`src/rtl/clock_pkg.sv`:
```
// Shared constants for the clock user project: cycle counts at the nominal
// system clock and the display/set mode encoding consumed by the core.
package clock_pkg;

   localparam int unsigned ClockFreqHz           = 10_000_000;
   localparam int unsigned DebounceCyclesDefault = 100_000;    // 10 ms
   localparam int unsigned HoldCyclesDefault     = 5_000_000;  // 500 ms
   localparam int unsigned RepeatCyclesDefault   = 1_000_000;  // 100 ms

   typedef enum logic [1:0] {
      ModeShowTime,
      ModeSetHours,
      ModeSetMinutes,
      ModeSetSeconds
   } clock_mode_e;

   function automatic int unsigned max_u(input int unsigned a, input int unsigned b);
      return (a > b) ? a : b;
   endfunction

endpackage

```
`src/rtl/button_debounce.sv`:
```
// One button channel: 2-flop synchronizer, debounce counter, stable level and
// rise detection. The rise strobe is presented one cycle early (rise_next) so
// the parent can register its pulse on the same edge the level changes.
module button_debounce
   import clock_pkg::*;
#(
   parameter int unsigned DEBOUNCE_CYCLES = DebounceCyclesDefault
) (
   input  logic clock,
   input  logic reset,
   input  logic raw,
   output logic level,
   output logic level_next,
   output logic rise_next
);

   localparam int unsigned CntW = (DEBOUNCE_CYCLES > 1) ? $clog2(DEBOUNCE_CYCLES) : 1;
   localparam logic [CntW-1:0] CntMax = CntW'(DEBOUNCE_CYCLES - 1);

   logic            sync1_q, sync2_q;
   logic [CntW-1:0] cnt_q, cnt_d;
   logic            level_q, level_d;

   // Bring the asynchronous pad level into the clock domain.
   always_ff @(posedge clock) begin
      if (reset) begin
         sync1_q <= 1'b0;
         sync2_q <= 1'b0;
      end else begin
         sync1_q <= raw;
         sync2_q <= sync1_q;
      end
   end

   // Count consecutive cycles of disagreement; any agreement restarts the count.
   always_comb begin
      level_d = level_q;
      cnt_d   = '0;
      if (sync2_q != level_q) begin
         if (cnt_q == CntMax) begin
            level_d = sync2_q;
         end else begin
            cnt_d = cnt_q + 1'b1;
         end
      end
   end

   // Debounce state.
   always_ff @(posedge clock) begin
      if (reset) begin
         cnt_q   <= '0;
         level_q <= 1'b0;
      end else begin
         cnt_q   <= cnt_d;
         level_q <= level_d;
      end
   end

   assign level      = level_q;
   assign level_next = level_d;
   assign rise_next  = level_d & ~level_q;

endmodule

```
`src/rtl/button_conditioner.sv`:
```
// Conditions the increment and mode buttons into one-cycle request pulses for
// the timekeeping core. Mode wins when both pulses land on the same cycle.
// Define BUTTON_AUTOREPEAT_EN to build hold-to-repeat on the increment channel.
module button_conditioner
   import clock_pkg::*;
#(
   parameter int unsigned DEBOUNCE_CYCLES = DebounceCyclesDefault,
   parameter int unsigned HOLD_CYCLES     = HoldCyclesDefault,
   parameter int unsigned REPEAT_CYCLES   = RepeatCyclesDefault
) (
   input  logic clock,
   input  logic reset,
   input  logic increment_trigger,
   input  logic counter_trigger,
   output logic inc_pulse,
   output logic mode_pulse,
   output logic inc_level,
   output logic mode_level
);

   logic inc_level_next, inc_rise;
   logic mode_level_next, mode_rise;
   logic inc_fire;
   logic inc_pulse_q, mode_pulse_q;

   button_debounce #(
      .DEBOUNCE_CYCLES (DEBOUNCE_CYCLES)
   ) u_inc_debounce (
      .clock      (clock),
      .reset      (reset),
      .raw        (increment_trigger),
      .level      (inc_level),
      .level_next (inc_level_next),
      .rise_next  (inc_rise)
   );

   button_debounce #(
      .DEBOUNCE_CYCLES (DEBOUNCE_CYCLES)
   ) u_mode_debounce (
      .clock      (clock),
      .reset      (reset),
      .raw        (counter_trigger),
      .level      (mode_level),
      .level_next (mode_level_next),
      .rise_next  (mode_rise)
   );

`ifdef BUTTON_AUTOREPEAT_EN
   localparam int unsigned HoldCount = max_u(HOLD_CYCLES, REPEAT_CYCLES);
   localparam int unsigned HoldW     = (HoldCount > 1) ? $clog2(HoldCount) : 1;
   localparam logic [HoldW-1:0] HoldLimit   = HoldW'(HOLD_CYCLES - 1);
   localparam logic [HoldW-1:0] RepeatLimit = HoldW'(REPEAT_CYCLES - 1);

   logic [HoldW-1:0] hold_q;
   logic             repeating_q;
   logic             at_limit, repeat_fire;

   // First firing waits the hold time, later ones the repeat interval. No
   // firing on the edge where the debounced level drops.
   always_comb begin
      at_limit    = repeating_q ? (hold_q == RepeatLimit) : (hold_q == HoldLimit);
      repeat_fire = inc_level & inc_level_next & at_limit;
   end

   // Hold timer runs only while increment is held and no mode press intervenes.
   always_ff @(posedge clock) begin
      if (reset || !inc_level || mode_rise) begin
         hold_q      <= '0;
         repeating_q <= 1'b0;
      end else if (at_limit) begin
         hold_q      <= '0;
         repeating_q <= 1'b1;
      end else begin
         hold_q      <= hold_q + 1'b1;
      end
   end

   logic unused_level_next;
   assign unused_level_next = mode_level_next;
   assign inc_fire = inc_rise | repeat_fire;
`else
   logic unused_cfg;
   assign unused_cfg = ^{inc_level_next, mode_level_next, 1'(HOLD_CYCLES), 1'(REPEAT_CYCLES)};
   assign inc_fire   = inc_rise;
`endif

   // Register the request pulses; mode suppresses a coincident increment.
   always_ff @(posedge clock) begin
      if (reset) begin
         inc_pulse_q  <= 1'b0;
         mode_pulse_q <= 1'b0;
      end else begin
         inc_pulse_q  <= inc_fire & ~mode_rise;
         mode_pulse_q <= mode_rise;
      end
   end

   assign inc_pulse  = inc_pulse_q;
   assign mode_pulse = mode_pulse_q;

endmodule

```
`config.mk`:
```
export PLATFORM = ihp-sg13g2
export DESIGN_NAME = button_conditioner
export DESIGN_NICKNAME = d
export VERILOG_FILES = /design/src/rtl/clock_pkg.sv /design/src/rtl/button_debounce.sv /design/src/rtl/button_conditioner.sv
export SDC_FILE = /design/constraint.sdc
export NUM_CORES = 1
export LEC_CHECK = 0
export ABC_AREA = 1
export BUFFER_PORTS_ARGS = -buffer_cell sg13g2_buf_2
export CELL_PAD_IN_SITES_DETAIL_PLACEMENT = 1
export CELL_PAD_IN_SITES_GLOBAL_PLACEMENT = 2
export CORE_MARGIN = 17
export CORE_UTILIZATION = 30
export CTS_CLUSTER_DIAMETER = 100
export DETAILED_ROUTE_END_ITERATION = 8
export HOLD_SLACK_MARGIN = 0.03
export MAX_ROUTING_LAYER = Metal4
export PLACE_DENSITY = 0.62
export SYNTH_ARGS = -nofsm -noshare
export SYNTH_HDL_FRONTEND = slang
export SYNTH_SLANG_ARGS = --single-unit
export TNS_END_PERCENT = 10
```
`constraint.sdc`:
```
create_clock -name clock -period 2.16 [get_ports clock]
set_input_delay 0.432 -clock clock [delete_from_list [all_inputs] [get_ports clock]]
set_output_delay 0.432 -clock clock [all_outputs]
set_load 0.05 [all_outputs]
```
==> results by group, run 1 <==
Status
  • Outcome: finished clean

Clocking
  • CTS tree: built
  • Clk sink count: between 40 and 50
  • Clock Path Buffers: 2
  • Post_cts resized: 0
  • Total CTS buffers: 9
  • # hold bufs at CTS: 0
  • Root Driver: buf_4
  • CTS H-tree lvls: 3
  • Reg clk slew, reported paths: about 50 ps
  • Clock latency on the worst-skew pair: between 200 and 250 ps
  • Post-CTS Setup Inserts: 0

Timing
  • Pins over their slew limit: 0
  • Final hold violations: 0
  • Achievable Freq: 0.637 GHz
  • Tmin final: between 1500 and 2000 ps
  • Final TNS setup: 0 ps
  • Final Cycle Share: between 70% and 80%
  • Max-fanout violation count: 0
  • Final-report setup violation count: 0
  • Final hold slack: 262 ps
  • Final WS setup: 590 ps
  • RSZ-0062 raised after global routing: false
  • Worst slew pin tran: ~230 ps
  • Worst slew margin: approximately nine tenths
  • Setup Skew: approximately 5.6 ps

Critical path
  • Top cell by count, worst path: nor3_2
  • Worst Path Buf+Inv: 0
  • Slowest stage delay, CP: between 200 and 250 ps
  • WP data required: between 2000 and 2500 ps
  • Arr. time, crit path: around 1700 ps
  • Endpoint class of the critical path: flip-flop
  • Crit path max fanout: 5
  • CP Cell Sequence: nand2_2 > nor3_2 > nand4_1 > nor3_2 > nand4_1 > nor3_2 > nand2_2 > nand2b_2 > nor2b_2
  • WS Path Type: flip-flop to flip-flop
  • Worst path slowest cell: nand4_1
  • Worst setup SP type: flip-flop
  • CP top delay family: simple AND/OR/NAND/NOR gates

Global route
  • Largest net degree at the start of global routing: 9
  • Vias in the first global route: between 1,500 and 2,000
  • Total gr overflow: 0
  • Total global-route track usage: under 10%
  • Antenna violations before repair: 0
  • First-pass GRT wire length: about 8700 µm

Synth
  • Ranking of synthesized cells by area: dfrbpq_1 (59%), nor2_1 (8.8%), nor3_1 (8.6%), inv_1 (4.7%), nor3_2 (2.8%)
  • Yosys warning total: 1
  • Cell count after synthesis: roughly 210
  • Netlist Area Pre-Place: about 3500 µm²
  • Sequential-to-total area share from yosys stat: around three fifths
  • Top cell type's share of synthesized area: about 59%
  • Cell taking the most area after synthesis: dfrbpq_1
  • Unique masters post-synth: 22
  • Synth Register Bits: 42
  • Mean Syn Cell Area: 16.4 µm²

Floorplanning
  • DIE WIDTH: 141 µm
  • CORE AREA: between 10,000 and 15,000 µm²
  • Die H: between 100 and 150 µm
  • I/O Pins: 8
  • Die area: about 20,000 µm²
  • Initial Util: between 30% and 40%
  • # Taps: 0
  • Rows: 27

Cells and area
  • Layout area overhead: 15.3%
  • Diode count: 0
  • Final instance area: about 4000 µm²
  • Share of layout cells above drive strength 1: between 10% and 20%
  • Nets: approximately 280
  • Fill cell count: roughly 790

Placed design
  • Post-DP HPWL: around 3800 µm
  • Placer Congestion: about 0.59
  • DP Area: 3830 µm²
  • Pre-CTS setup slack: roughly 550 ps
  • Port buffer count: 7

Routing
  • Via count: 1,396
  • Drt pass-1 iters: 4
  • Antenna viol nets, final: 0
  • Drt drc: 0
  • DRT iter0 DRCs: 53
  • Post-Route WL: between 4000 and 5000 µm
  • Wirelength per Cell: 18.0 µm
  • DR vias/cell: 5.08

Pwr
  • Switching share of power: between 10% and 20%
  • Comb power frac: 1.3%
  • Internal power: 1.22 mW
  • Clock power frac: between 20% and 30%
  • Peak supply drop: between 2 and 3 mV
  • Seq pwr share: approximately three quarters
  • Power Density: between 300 and 400 nW/µm²
  • Net Switching: between 150 and 200 µW
  • Pleak: 418 nW

Hold path
  • HP Class: flip-flop to flip-flop

Flow run
  • Max_cap viols: 0
==> sequential cells by signal (all words and copies together) (netlist names) <==
| signal | cells |
|---|---|
| inc_pulse | 1 |
| mode_pulse | 1 |
| u_inc_debounce.sync1_q | 1 |
| u_inc_debounce.sync2_q | 1 |
| u_mode_debounce.sync1_q | 1 |
| u_mode_debounce.sync2_q | 1 |
| u_inc_debounce.cnt_q | 17 |
| u_inc_debounce.level | 1 |
| u_mode_debounce.cnt_q | 17 |
| u_mode_debounce.level | 1 |
==> layout by cell type, fill, tap and decap left out <==
cell,netlist,layout
inv_1,30,36
and2_1,1,1
o21ai_1,6,6
buf_1,2,3
nand2_1,12,12
a21oi_1,3,3
nand4_1,7,7
nand2_2,4,4
nor4_1,3,3
nand2b_2,1,1
dfrbpq_1,42,42
nand3b_1,1,1
nor3_2,6,6
nor3_1,33,33
nor2_1,42,42
tiehi,1,42
nor2b_1,10,10
buf_4,0,9
nor2b_2,1,1
buf_2,0,7
nand3_1,3,3
and3_1,1,1
nand2b_1,1,1
or2_1,1,1
==> synth_stat cells <==
| master | n |
|---|---|
| a21oi_1 | 3 |
| and2_1 | 1 |
| and3_1 | 1 |
| buf_1 | 2 |
| dfrbpq_1 | 42 |
| inv_1 | 30 |
| nand2_1 | 12 |
| nand2_2 | 4 |
| nand2b_1 | 1 |
| nand2b_2 | 1 |
| nand3_1 | 3 |
| nand3b_1 | 1 |
| nand4_1 | 7 |
| nor2_1 | 42 |
| nor2b_1 | 10 |
| nor2b_2 | 1 |
| nor3_1 | 33 |
| nor3_2 | 6 |
| nor4_1 | 3 |
| o21ai_1 | 6 |
| or2_1 | 1 |
| tiehi | 1 |
==> layout make-up <==
class / instances / area (µm²) / share of cell area (%)
clock buffers: 9 / 131 / 3.27
clock inverters: 6 / 32.7 / 0.817
inverters: 30 / 163 / 4.09
multi-input cells: 136 / 1220 / 30.6
flip-flops and latches: 42 / 2060 / 51.5
tie cells: 42 / 305 / 7.63
repair buffers: 10 / 85.3 / 2.13
==> layer usage <==
layer | routed length (µm) | GRT usage (%) | vias to the layer above
Metal1 | - | - | 802
Metal2 | 2340 | 8.73 | 590
Metal3 | 2600 | 7.17 | 4
Metal4 | 18 | 0 | 0
Metal5 | 0 | - | -
==> power by group through the flow <==
stage / clock (mW) / combinational, mW / sequential [mW]
after global placement: 0 / 0.0181 / 1.07
after global routing: 0.398 / 0.0225 / 1.05
after detailed placement: 0 / 0.0182 / 1.07
after CTS: 0.367 / 0.0182 / 1.05
final: 0.344 / 0.0187 / 1.05
after floorplan: 0 / 0.0132 / 1.07
==> stage by stage <==
| step | std cells | total power [mW] | util [%] |
|---|---|---|---|
| final | 275 | 1.42 | 36.6 |
| after global routing | 275 | 1.47 | 36.6 |
| after CTS | 275 | 1.44 | 36.6 |
| after detailed placement | 260 | 1.09 | 35.1 |
| after global placement | 260 | 1.09 | 35.1 |
| after floorplan | 252 | 1.08 | - |
==> worst paths after layout <==
check | end | slack (ps) | startpoint | cells after the start
max reg2reg | u_inc_debounce.cnt_q[16]$_SDFF_PP0_ | 590 | u_inc_debounce.cnt_q[0]$_SDFF_PP0_ | 9
min | u_inc_debounce.sync2_q$_SDFF_PP0_ | 260 | u_inc_debounce.sync1_q$_SDFF_PP0_ | 1
max | u_inc_debounce.cnt_q[16]$_SDFF_PP0_ | 590 | u_inc_debounce.cnt_q[0]$_SDFF_PP0_ | 9
min reg2reg | u_inc_debounce.sync2_q$_SDFF_PP0_ | 260 | u_inc_debounce.sync1_q$_SDFF_PP0_ | 1
==> worst register-to-register path: stages (launching register included) <==
cell      delay (ps)
dfrbpq_1         210
nand2_2           80
nor3_2           160
nand4_1          220
nor3_2           180
nand4_1          220
nor3_2           180
nand2_2           90
nand2b_2          30
nor2b_2           90
==> kinds of logic after synthesis <==
| family | Yosys count | share of synthesized area (%) |
|---|---|---|
| AOI/OAI and AO/OA | 9 | 2.36 |
| buffers and inverters | 32 | 5.13 |
| DFF | 42 | 59.4 |
| other | 1 | 0.210 |
| and+or+nand+nor | 127 | 32.9 |
(Power assumes the default switching activity.)
==> run 2, diff against run 1 <==
--- a/config.mk
+++ b/config.mk
@@ -5,7 +5,7 @@
 export SDC_FILE = /design/constraint.sdc
 export NUM_CORES = 1
 export LEC_CHECK = 0
-export ABC_AREA = 1
+export ABC_AREA = 0
 export BUFFER_PORTS_ARGS = -buffer_cell sg13g2_buf_2
 export CELL_PAD_IN_SITES_DETAIL_PLACEMENT = 1
 export CELL_PAD_IN_SITES_GLOBAL_PLACEMENT = 2
==> constraint.sdc (replaced) <==
create_clock -name clock -period 1.35 [get_ports clock]
set_input_delay 0.27 -clock clock [delete_from_list [all_inputs] [get_ports clock]]
set_output_delay 0.27 -clock clock [all_outputs]
set_load 0.05 [all_outputs]
==> run 2 against run 1 <==
Against the previous run:
- cell area rose by 7.8%
- register-to-register slack got worse by 450 ps
- combinational power rose by 75%
- wire length rose by 11%
==> results by group, run 2 <==
Synth
  • Most common cell in the netlist: dfrbpq_1
  • Ranking of synthesized cells by area: dfrbpq_1 (55%), xnor2_1 (9.3%), nor2_1 (7.4%), nand4_1 (3.5%), nor4_1 (3.5%)
  • Sequential-to-total area share from yosys stat: a little over half
  • Unique masters post-synth: 27
  • Post-synth top cells: dfrbpq_1 (42), nor2_1 (38), xnor2_1 (24)
  • Yosys warning total: 1
  • Mean Syn Cell Area: 18.1 µm²
  • Synth Register Bits: 42
  • Cell taking the most area after synthesis: dfrbpq_1
  • Predominant post-synthesis flop cell: dfrbpq_1
  • Netlist Area Pre-Place: 3750 µm²
  • Cell count after synthesis: approximately 210
  • Top cell type's share of synthesized area: roughly 55%

Clocking
  • Clk sink count: 42
  • Clock latency on the worst-skew pair: approximately 230 ps
  • Reg clk slew, reported paths: about 50 ps
  • CTS tree: built
  • # hold bufs at CTS: 0
  • Clock Path Buffers: 2
  • Total CTS buffers: 9
  • Post_cts resized: 0
  • CTS H-tree lvls: 3
  • Post-CTS Setup Inserts: 0
  • Root Driver: buf_4

Critical path
  • CP top delay family: simple AND/OR/NAND/NOR gates
  • Worst setup SP type: flip-flop
  • Endpoint class of the critical path: flip-flop
  • Arr. time, crit path: between 1000 and 1500 ps
  • Slowest stage delay, CP: around 240 ps
  • Crit path max fanout: 5
  • WS Path Type: flip-flop to flip-flop
  • Worst path slowest cell: nor4_1
  • WP data required: between 1000 and 1500 ps
  • CP Cell Sequence: and4_1 > nand4_1 > nor4_1 > nor2b_1
  • Worst Path Buf+Inv: 0

Placed design
  • Placed Cells: 265
  • Post-DP HPWL: 4090 µm
  • Placer Congestion: 0.571
  • Port buffer count: 7
  • DP Area: 4140 µm²

Global route
  • Total global-route track usage: about 5.6%
  • Vias in the first global route: 1,646
  • First-pass GRT wire length: 9520 µm
  • Total gr overflow: 0
  • Largest net degree at the start of global routing: 9
  • Antenna violations before repair: 0

Cells and area
  • Top Registers: u_inc_debounce.cnt_q x17, u_mode_debounce.cnt_q x17
  • Final instance area: ~4300 µm²
  • Layout area overhead: 14.9%
  • Most frequent cells in the layout: dfrbpq_1 (42), tiehi (42), nor2_1 (38)
  • Fin cells: between 200 and 300
  • Share of layout cells above drive strength 1: around 6.8%
  • Diode count: 0
  • Nets: 280

Routing
  • Routed wl Metal4: roughly 52 µm
  • Metal2 WL: about 2900 µm
  • Drt pass-1 iters: 5
  • Via count: around 1,500
  • Antenna viol nets, final: 0
  • Drt drc: 0
  • Wirelength per Cell: 19.7 µm
  • Post-Route WL: approximately 5500 µm
  • Wire length on Metal3: approximately 2600 µm
  • DR vias/cell: roughly 5.3
  • DRT iter0 DRCs: 53

Timing
  • Worst slew pin tran: between 200 and 250 ps
  • Pins over their slew limit: 0
  • Final-report setup violation count: 0
  • Final Cycle Share: between 80% and 90%
  • Final TNS setup: 0 ps
  • Max-fanout violation count: 0
  • Worst slew margin: about nine tenths
  • Setup Skew: 2.69 ps
  • Tmin final: roughly 1200 ps
  • Final hold violations: 0
  • RSZ-0062 raised after global routing: false
  • Achievable Freq: around 0.82 GHz

Floorplanning
  • Initial Util: between 30% and 40%
  • Die H: ~150 µm
  • # Taps: 0
  • DIE WIDTH: roughly 150 µm
  • Die area: approximately 21,000 µm²
  • CORE AREA: between 10,000 and 15,000 µm²
  • Rows: 29
  • I/O Pins: 8

Pwr
  • Seq pwr share: 74.2%
  • Net Switching: ~320 µW
  • Peak supply drop: 3.21 mV
  • Pleak: 478 nW
  • Internal power: 1.95 mW
  • Power Density: ~530 nW/µm²
  • Switching share of power: between 10 and 15%
  • Comb power frac: 1.4%
  • Clock power frac: 24.4%

Hold path
  • HP Class: input port to flip-flop

Status
  • Outcome: finished clean

Flow run
  • Max_cap viols: 0
## run 2: cell families after synthesis
logic type	share of synthesized area [%]
DFF	54.9
xor gates and xnor gates	12.4
other	0.194
and+or+nand+nor	26.3
AOI/OAI and AO/OA	1.55
buffers and inverters	3.68
muxes	0.969
## run 2: routing by layer
metal   vias up  track usage (%)  share of wire, %
Metal5        -                -                 0
Metal4        0                0              0.94
Metal3        5             6.61                47
Metal2      633             9.76                52
Metal1      834                -                 -
## run 2: path summary, 6_finish.rpt
path / startpoint / end / slack [ps] / depth (start not counted)
setup reg to reg: u_mode_debounce.cnt_q[1]$_SDFF_PP0_ / mode_pulse$_SDFF_PP0_ / 140 / 4
setup / recovery: u_mode_debounce.cnt_q[1]$_SDFF_PP0_ / mode_pulse$_SDFF_PP0_ / 140 / 4
hold reg to reg: u_inc_debounce.sync1_q$_SDFF_PP0_ / u_inc_debounce.sync2_q$_SDFF_PP0_ / 260 / 1
hold / removal: increment_trigger / u_inc_debounce.sync1_q$_SDFF_PP0_ / 190 / 2
## run 2: through the flow
stage | power [mW] | worst slack (ps) | util, % | hold slack (ps)
6_report | 2.27 | 135 | 35.3 | 192
5_1_grt | 2.37 | 11.9 | 35.3 | 159
4_1_cts | 2.31 | 68.3 | 35.3 | 176
3_5_place_dp | 1.74 | 88.6 | 33.9 | 254
3_3_place_gp | 1.74 | 127 | 33.9 | 248
2_1_floorplan | 1.74 | 209 | - | 246
## run 2: power groups by stage
stage	clock network, mW	logic [mW]	registers [mW]
global route	0.647	0.0392	1.68
CTS	0.591	0.0323	1.68
detailed placement	0	0.0322	1.71
floorplan	0	0.0264	1.71
finish	0.555	0.0328	1.69
global placement	0	0.0322	1.71
## run 2: cell type report
cell class,count,area (µm²)
timing repair buffer,25,198
inverter,7,38.1
clock buffer,9,131
multi-input combinational,149,1540
sequential,42,2060
fill,884,7900
tie,42,305
clock inverter,6,32.7
